File: src/rtl/cu_trace_buf.sv
// Control-unit trace FIFO: captures {ts, op, func, ctrl} on change (or every cycle), freezes on Halt.
// FWFT read, zero added latency; full drops new entries or overwrites oldest. Optional CU_TRACE_DISPLAY_EN prints captures.
module cu_trace_buf #(
   parameter int CTRL_W      = 12,
   parameter int DEPTH       = 16,
   parameter int TS_W        = 16,
   parameter int WRAP        = 0,
   parameter int CAPTURE_ALL = 0
) (
   input  logic                       i_clk,
   input  logic                       i_rst,
   input  logic                       i_en,
   input  logic                       i_clr,
   input  logic [5:0]                 i_op,
   input  logic [5:0]                 i_func,
   input  logic [CTRL_W-1:0]          i_ctrl,
   output logic                       o_rd_valid,
   input  logic                       i_rd_ready,
   output logic [TS_W+12+CTRL_W-1:0]  o_rd_data,
   output logic [$clog2(DEPTH):0]     o_count,
   output logic                       o_overflow,
   output logic                       o_frozen
);
   localparam int AW = $clog2(DEPTH);
   localparam int CW = AW + 1;
   localparam int KW = 12 + CTRL_W;
   localparam int DW = TS_W + KW;

   logic [DW-1:0]   r_mem [DEPTH];
   logic [AW-1:0]   r_wptr, r_rptr;
   logic [CW-1:0]   r_count;
   logic [TS_W-1:0] r_ts;
   logic [KW-1:0]   r_prev_key;
   logic            r_have_prev, r_overflow, r_frozen;

   logic [KW-1:0]   w_key;
   logic [CW-1:0]   w_count_nxt;
   logic            w_halt, w_empty, w_full, w_capture, w_pop;
   logic            w_push, w_drop, w_overwrite, w_adv_rd;

   assign w_key   = {i_op, i_func, i_ctrl};
   assign w_halt  = i_ctrl[CTRL_W-1];
   assign w_empty = (r_count == '0);
   assign w_full  = (r_count == CW'(DEPTH));

   assign w_capture = i_en && !r_frozen &&
                      ((CAPTURE_ALL != 0) || !r_have_prev || (w_key != r_prev_key) || w_halt);
   assign w_pop       = i_rd_ready && !w_empty;
   // A pop on the same edge frees the slot, so a full buffer only loses data without one.
   assign w_drop      = w_capture && w_full && !w_pop && (WRAP == 0);
   assign w_overwrite = w_capture && w_full && !w_pop && (WRAP != 0);
   assign w_push      = w_capture && !w_drop;
   assign w_adv_rd    = w_pop || w_overwrite;

   always_comb begin
      w_count_nxt = r_count;
      if (w_push && !w_adv_rd)
         w_count_nxt = r_count + CW'(1);
      else if (!w_push && w_adv_rd)
         w_count_nxt = r_count - CW'(1);
   end

   always_ff @(posedge i_clk) begin
      if (i_rst) begin
         r_ts        <= '0;
         r_wptr      <= '0;
         r_rptr      <= '0;
         r_count     <= '0;
         r_overflow  <= 1'b0;
         r_frozen    <= 1'b0;
         r_have_prev <= 1'b0;
         r_prev_key  <= '0;
      end else begin
         r_ts <= r_ts + TS_W'(1);
         if (i_clr) begin
            r_wptr      <= '0;
            r_rptr      <= '0;
            r_count     <= '0;
            r_overflow  <= 1'b0;
            r_frozen    <= 1'b0;
            r_have_prev <= 1'b0;
         end else begin
            if (w_push)
               r_wptr <= r_wptr + AW'(1);
            if (w_adv_rd)
               r_rptr <= r_rptr + AW'(1);
            r_count <= w_count_nxt;
            if (w_drop || w_overwrite)
               r_overflow <= 1'b1;
            // Key tracking follows captures even when the entry itself is dropped.
            if (w_capture) begin
               r_prev_key  <= w_key;
               r_have_prev <= 1'b1;
               if (w_halt)
                  r_frozen <= 1'b1;
            end
         end
      end
   end

   always_ff @(posedge i_clk) begin
      if (!i_rst && !i_clr && w_push)
         r_mem[r_wptr] <= {r_ts, w_key};
   end

   assign o_rd_valid = !w_empty;
   assign o_rd_data  = r_mem[r_rptr];
   assign o_count    = r_count;
   assign o_overflow = r_overflow;
   assign o_frozen   = r_frozen;

`ifdef CU_TRACE_DISPLAY_EN
   always @(posedge i_clk) begin
      if (!i_rst && !i_clr) begin
         if (w_push)
            $display("cu_trace_buf ts=%h op=%h func=%h halt=%h memtoreg=%h memwrite=%h beq=%h bne=%h aluop=%h alusrcb=%h regwrite=%h regdst=%h",
                     r_ts, i_op, i_func, i_ctrl[11], i_ctrl[10], i_ctrl[9], i_ctrl[8],
                     i_ctrl[7], i_ctrl[6:3], i_ctrl[2], i_ctrl[1], i_ctrl[0]);
         if (w_drop)
            $display("cu_trace_buf DROP new ts=%h op=%h func=%h ctrl=%h", r_ts, i_op, i_func, i_ctrl);
         if (w_overwrite)
            $display("cu_trace_buf DROP oldest entry=%h", r_mem[r_rptr]);
      end
   end
`endif
endmodule

File: config.mk
export PLATFORM = ihp-sg13g2
export DESIGN_NAME = cu_trace_buf
export DESIGN_NICKNAME = d
export VERILOG_FILES = /design/src/rtl/cu_trace_buf.sv
export SDC_FILE = /design/constraint.sdc
export NUM_CORES = 1
export LEC_CHECK = 0
export BUFFER_PORTS_ARGS = -buffer_cell sg13g2_buf_2
export CORE_UTILIZATION = 41
export CTS_BUF_LIST = sg13g2_buf_8
export DETAILED_ROUTE_END_ITERATION = 12
export PLACE_DENSITY = 0.59
export SYNTH_ARGS = -nofsm -noshare
export SYNTH_HDL_FRONTEND = slang
export SYNTH_SLANG_ARGS = --single-unit
File: constraint.sdc
create_clock -name i_clk -period 4 [get_ports i_clk]
set_input_delay 0.8 -clock i_clk [delete_from_list [all_inputs] [get_ports i_clk]]
set_output_delay 0.8 -clock i_clk [all_outputs]
set_load 0.02 [all_outputs]
=== Word-level counts from Yosys, hierarchy flattened ===
Memories as Yosys holds them, arrays and structs flattened. A register that Yosys moved wholly into a read port is not among the register bits.
Index checks and enable logic that the tools add are counted.

* Bitwise logic cells: 1
* Add/subtract/negate cells: 5
* Mux-type cells: 6
* Equal/unequal tests: 2
* Reductions and logical operators: 25

{| class="wikitable"
|+ Operators with widths
! cell !! number
|-
| $ne 24x24->1 || 1
|-
| $add 16x1->16 const B || 1
|-
| $logic_and 1x1->1 || 10
|-
| $mux 5 || 2
|-
| $add 4x1->4 const B || 2
|-
| $logic_not 1->1 || 8
|-
| $mux 4 || 2
|-
| $add 5x1->5 const B || 1
|-
| $eq 5x5->1 const B || 1
|-
| $logic_not 5->1 || 1
|-
| $sub 5x1->5 const B || 1
|-
| $reduce_and 2->1 || 2
|-
| $logic_or 1x1->1 || 2
|-
| $mux 1 || 2
|-
| $reduce_bool 2->1 || 1
|-
| $reduce_or 2->1 || 1
|-
| $not 1->1 || 1
|}

* Bits in registers: 56
* Word-level logic and storage cells: 48
* Input port bits: 29
* Memories: 1
* Bits in writable memories: 640
* Output and inout port bits: 48

{| class="wikitable"
|+ Memory list
! memory !! depth !! width !! rd ports !! clocked after memory_dff !! wr ports !! RTL line !! source
|-
| r_mem || 16 || 40 || 1 || 1 || 1 || 29 || <nowiki>logic [DW-1:0] r_mem [DEPTH];</nowiki>
|}

=== Longest topological paths before layout ===
Gate-level depths: netlist of the first run.

* Depth after elaboration: 12
* Depth in mapped cells: 11
* Depth with buffers taken out: 6

=== Worst setup path after synthesis of the first run ===
Ideal clock, no wire load.

* Path type: register to output
* Start: register with a tool-made name
* End: output o_rd_data[10]
* Required time: 3.200 ns
* Path buffers: 3
* Setup slack: 1.951 ns
* Arrival: 1.249 ns
* Cell stages (with the launch flop): 6
* Cells stage by stage: dfrbpq_1 -> buf_1 -> buf_1 -> buf_1 -> mux4_1 -> mux4_1

{| class="wikitable"
|+ RTL lines
! item !! RTL line !! source
|-
| to (decl) || 19 || <nowiki>output logic [TS_W+12+CTRL_W-1:0] o_rd_data,</nowiki>
|}

==> results of run 1 <==
[layout make-up]
cell class	count	area, µm²
inverters	8	43.5
repair buffers	354	2810
flip-flops and latches	700	34300
multi-input cells	1107	22000
clock buffers	113	2670
fillers	8069	79200
tie cells	700	5080
clock inverters	2	14.5
[cells by family after synthesis]
kind of cell              Yosys count
muxes                             844
DFF                               700
buffers and inverters             251
and+or+nand+nor                   175
AOI/OAI and AO/OA                  46
xor gates and xnor gates           42
other                               1
[power by group]
part           switching, mW  internal [mW]  total, mW
Clock                   1.77           2.08       3.85
Combinational          0.349          0.298      0.647
Sequential            0.0641           9.69       9.75
Total                   2.18           12.1       14.2
[critical path: cells and delay by family, from the launching register on]
kind                   cells  cell delay (ns)
buffers and inverters      4             1.00
muxes                      2             0.58
DFF                        1             0.38
[metal layers]
metal / global-route usage, % / part of all wire (%)
Metal2: 20.0 / 55
Metal3: 13.2 / 44
Metal4: 0.0474 / 0.88
Metal5: 0 / 0
[final timing paths]
kind | start | to | cells past startpoint
min | r_ts[0] | r_ts[0] | 1
max | flip-flop | o_rd_data[36] | 6
max reg2reg | o_count[4] | r_mem[9][2] | 10
min reg2reg | r_ts[0] | r_ts[0] | 1
[synthesized netlist by cell type (all sizes together)]
cell type,instances,area (µm²)
or3,1,12.7
nand2,34,247
buf,243,3880
a21oi,37,347
nand2b,30,278
a21o,5,63.5
nor2b,4,36.3
inv,8,43.5
or2,2,18.1
o21ai,3,27.2
tiehi,1,7.26
nor4,5,98.0
mux2,644,11700
nand3,11,99.8
xnor2,28,406
nand3b,5,63.5
a221oi,1,14.5
and2,6,54.4
and4,5,79.8
dfrbpq,700,34300
mux4,200,7620
or4,1,14.5
xor2,14,203
nor3,5,59.9
and3,1,12.7
nor2,43,312
nand4,22,240
[state kept, by name, indices dropped and copies added (netlist names), named ones only]
register and flops:
o_count 5, r_prev_key 24, r_wptr 4, o_overflow 1, r_mem 640, r_have_prev 1, r_ts 16, r_rptr 4
o_frozen 1
[through the flow]
step / instances / instance area (µm²)
floorplan: 2758 / 65300
global placement: 2869 / 64200
detailed placement: 2869 / 64200
CTS: 2984 / 66900
global route: 2984 / 66900
finish: 2984 / 66900
==> reports/metrics.yaml, run 1 <==
outcome: "complete, but fails checks"
violations: "fanout limit"
drive_gt1_share_pct: 7.84
ant_nets: 0
cts.repair.resized: 0
critPathCaptureType: "output pin"
pin_count: 77
initial_core_util_pct: 41.2
ys_warn_count: 1
syn_area_per_cell_um2: 29.2
fanout_violations: 1
cts_sinks: 700
synthCells: 2059
row_count: 101
drv_cap: 0
dp_hpwl_um: 82500
finalCriticalPeriod_ns: 3.14
dr_total_vias: 17990
antenna_found_initial: 0
clock_tree.buffer_depth: 3
wl_metal3_um: 49100
finalHoldViolCount: 0
coreArea_um2: 146000
hold_ws_ns: 0.301
setup_slack_ns: 0.858
crit_arrival_ns: 2.34
via_per_inst: 6.03
postCtsSetupRepairBufs: 0
hold_class: "reg -> reg"
ctsRootBufferMaster: "buf_8"
num_tap_cells: 0
grt_first_pass_wirelength_um: 164000
fp.dieArea_um2: 175000
relSlewSlack_pct: 65.8
drcViolationCount: 0
cts_buffers: 105
fin_crit_sh_pct: 78.5
grt_max_degree: 17
slowest_delay_ns: 0.38
drt_iter0_markers: 699
total_power_mw: 14.2
clkLatencyLatePin_ns: 0.40
clk_pin_slew_ns: 0.03
cp-start-kind: "flip-flop"
avgRoutedWirePerCell_um: 37.2
diodes: 0
final_cell_mix: "700 x dfrbpq_1, 700 x tiehi, 644 x mux2_1, 248 x buf_1, 200 x mux4_1"
grt-ovfl-total: 0
dr.pass1.iters: 5
rsz0062_at_grt: "no"
setup_viol: 0
cts_tree: "built"
muxShareOfSynthArea_pct: 32.1
max_freq_mhz: 318
power.leakage_nw: 5320
grt_usage_pct: 8.17
fp.dieW_um: 418
htreeDepth: 4
post-place-ws_ns: 0.795
maxSlewViolCount: 0
synth-compound-area-share_pct: 0.750
syn-cell-area_um2: 60200
die_h_um: 418
setup_tns_ns: 0
portBuffers: 76
critical_path_class: "reg -> out"
routed_wl_um: 111000
finClkSkew_ns: 0.0213
r2r_slack_ns: 1.41
cts_hold_buf: 0
synth_comb_area_leader: "multiplexers"
syn2layout_area_growth_pct: 11.1
crit_fanout: 8
ir_drop_mv: 3.58
grt_pass1_vias: 19968
worstPathRequired_ns: 3.20
synthDistinctLibCells: 36
synth-seq-cells: 700
worst_pin_slew_ns: 0.857
finalNetCount: 3005
synthSimpleGateAreaFrac_pct: 2.70
critical_path.cell_chain: "buf_2 > buf_1 > buf_1 > mux4_1 > mux4_1 > buf_2"
cpMaxStageDelayCell: "dfrbpq_1"
dr_wl_metal4_um: 980
ys_seq_area_share_pct: 57.0
power_density_nw_per_um2: 213
synth_xor_area_share_pct: 1.01
final_core_util_pct: 45.8
gp_congestion: 0.468
wl_metal2_um: 60900
(Power assumes the default switching activity.)
==> run 2, diff against run 1 <==
- PLACE_DENSITY: 0.59 -> 0.61
- clock period: 4 -> 2.86 ns (I/O delays scaled with it)
==> run 2 against run 1 <==
The flow still finishes with violations (fanout limit); wire length grew 1.4%; core utilization grew 0.48 points; highest routed layer unchanged; total power grew 40%; global-route usage grew 0.12 points; critical endpoint is now o_rd_data[11]; setup slack lost 0.52 ns; combinational power grew 40%; first-iteration DRC count grew 3.9%; critical path type unchanged; clock skew grew 0.0050 ns; clock power grew 40%; die area is the same; cell area grew 1.1%.
==> reports/metrics.yaml, run 2 (synthesis results as in run 1) <==
outcome: "complete, but fails checks"  # unchanged
violations: "fanout limit"  # unchanged
ir_drop_mv: 10.2  # was 3.58 mV
fanout_violations: 1  # unchanged
final_cell_mix: "700 x tiehi, 699 x dfrbpq_1, 644 x mux2_1, 200 x mux4_1, 199 x buf_1"  # was 700 x dfrbpq_1, 700 x tiehi, 644 x mux2_1, 248 x buf_1, 200 x mux4_1
maxSlewViolCount: 0  # unchanged
via_per_inst: 6.03  # about the same
initial_core_util_pct: 41.2  # unchanged
p_clk_share_pct: 27.0  # about the same
clkLatencyLatePin_ns: 0.41  # was 0.40 ns
regMostFlops: "r_mem"  # unchanged
combinationalPowerShare_pct: 4.5  # about the same
power.leakage_nw: 5300  # was 5320 nW
clk_pin_slew_ns: 0.04  # was 0.03 ns
multi_input_area_um2: 22000  # unchanged
drive_gt1_share_pct: 10.1  # was 7.84%
critical_path_class: "reg -> out"  # unchanged
top_layer_used: "Metal4"  # unchanged
antenna_found_initial: 0  # unchanged
postCtsSetupRepairBufs: 0  # unchanged
register_area_um2: 34300  # about the same
fp.dieArea_um2: 175000  # unchanged
cts_tree: "built"  # unchanged
finalCriticalPeriod_ns: 2.52
fin_crit_sh_pct: 88.2
routed_wl_um: 113000  # was 111000 µm
cts_buffers: 105  # unchanged
stdcell_area_um2: 67600  # was 66900 µm²
drt_iter0_markers: 726  # was 699
worst_pin_slew_ns: 1.33  # was 0.857 ns
coreArea_um2: 146000  # unchanged
dr_total_vias: 18126  # was 17990
ctsRootBufferMaster: "buf_8"  # unchanged
diodes: 0  # unchanged
htreeDepth: 4  # unchanged
finClkSkew_ns: 0.0263  # was 0.0213 ns
avgRoutedWirePerCell_um: 37.4  # was 37.2 µm
crit_arrival_ns: 1.95  # was 2.34 ns
row_count: 101  # unchanged
drcViolationCount: 0  # unchanged
switching_share_pct: 15.3  # about the same
final_core_util_pct: 46.3  # was 45.8%
dr.pass1.iters: 4  # was 5
setup_tns_ns: 0  # unchanged
grt_usage_pct: 8.29  # was 8.17%
total_power_mw: 19.9  # was 14.2 mW
max_freq_mhz: 396
wl_metal3_um: 50900  # was 49100 µm
p_int_mw: 16.9  # was 12.1 mW
rsz0062_at_grt: "no"  # unchanged
p_sw_mw: 3.04  # was 2.18 mW
num_tap_cells: 0  # unchanged
fp.dieW_um: 418  # unchanged
fillers: 8031  # was 8069
grt_first_pass_wirelength_um: 166000  # was 164000 µm
grt-ovfl-total: 0  # unchanged
ant_nets: 0  # unchanged
portBuffers: 76  # unchanged
dp_hpwl_um: 83300  # was 82500 µm
setup_viol: 0  # unchanged
wl_metal2_um: 60400  # was 60900 µm
die_h_um: 418  # unchanged
gp_congestion: 0.470  # was 0.468
clock_tree.buffer_depth: 3  # unchanged
finalNetCount: 3027  # was 3005
hold_class: "reg -> reg"  # unchanged
hold_ws_ns: 0.313  # was 0.301 ns
cp-start-kind: "flip-flop"  # unchanged
crit_fanout: 8  # unchanged
largest_reg_flops: 640  # unchanged
critPathCaptureType: "output pin"  # unchanged
pwr-share-seq_pct: 68.5  # was 68.4%
syn2layout_area_growth_pct: 12.3  # was 11.1%
cts_hold_buf: 0  # unchanged
finalHoldViolCount: 0  # unchanged
relSlewSlack_pct: 47.1  # was 65.8%
cts_sinks: 700  # unchanged
drv_cap: 0  # unchanged
power_density_nw_per_um2: 295  # was 213 nW/µm²
worstPathRequired_ns: 2.29  # was 3.20 ns
reg_top3: "r_mem: 640 flops, r_prev_key: 24 flops, r_ts: 16 flops"  # unchanged
grt_max_degree: 17  # unchanged
final_common_cell: "tiehi"
dr_wl_metal4_um: 1200  # was 980 µm
dpl_cell_area_um2: 64900  # was 64200 µm²
pin_count: 77  # unchanged
grt_pass1_vias: 20100  # was 19968
==> run 2: cell types whose count changed in the layout (fill, tap and decap cells not counted) <==
cell	delta
inv_2	-1
buf_1	-49
buf_4	+14
buf_8	+23
inv_1	+2
dfrbpq_2	+1
buf_2	+34
dfrbpq_1	-1
==> run 2: power by group through the flow <==
stage / logic (mW) / clock network, mW / registers [mW]
floorplan: 0.673 / 0 / 13.7
global placement: 0.894 / 0 / 13.8
detailed placement: 0.904 / 0 / 13.8
CTS: 0.909 / 5.43 / 13.6
global route: 0.997 / 5.78 / 13.6
finish: 0.905 / 5.38 / 13.6
==> run 2: per-layer routing <==
layer,vias to the layer above,GRT usage [%]
Metal4,0,0.159
Metal1,9522,-
Metal2,8459,20.0
Metal3,145,13.6
Metal5,-,0
==> run 2: area by class of cell <==
cell class / instances / area share [%]
Multi-Input combinational cell: 1107 / 32.5
Inverter: 8 / 0.0644
Timing Repair Buffer: 376 / 5.19
Sequential cell: 700 / 50.7
Clock inverter: 3 / 0.0268
Clock buffer: 113 / 3.94
Tie cell: 700 / 7.51
==> run 2: stage by stage <==
step                worst slack (ns)  instances
floorplan                       1.04       2758
global placement              -0.136       2891
detailed placement            -0.110       2891
CTS                           0.0402       3007
global route                  0.0842       3007
finish                         0.337       3007
==> run 2: worst paths after layout <==
check	start	end	slack, ns	cells past startpoint
min reg2reg	r_have_prev	r_have_prev	0.31	2
min	r_have_prev	r_have_prev	0.31	2
max reg2reg	o_count[4]	r_mem[6][0]	0.41	7
max	flip-flop	o_rd_data[11]	0.34	4
==> run 2: repair_timing <==
action                     CTS  global route
setup endpoints to repair    0             5
gates resized for setup      0             1
hold endpoints to repair     0             0
==> run 2: critical path, stage by stage, from the launching register on <==
cell and delay, ns:
dfrbpq_1 0.50, buf_2 0.27, buf_2 0.28, mux4_1 0.36, buf_2 0.13
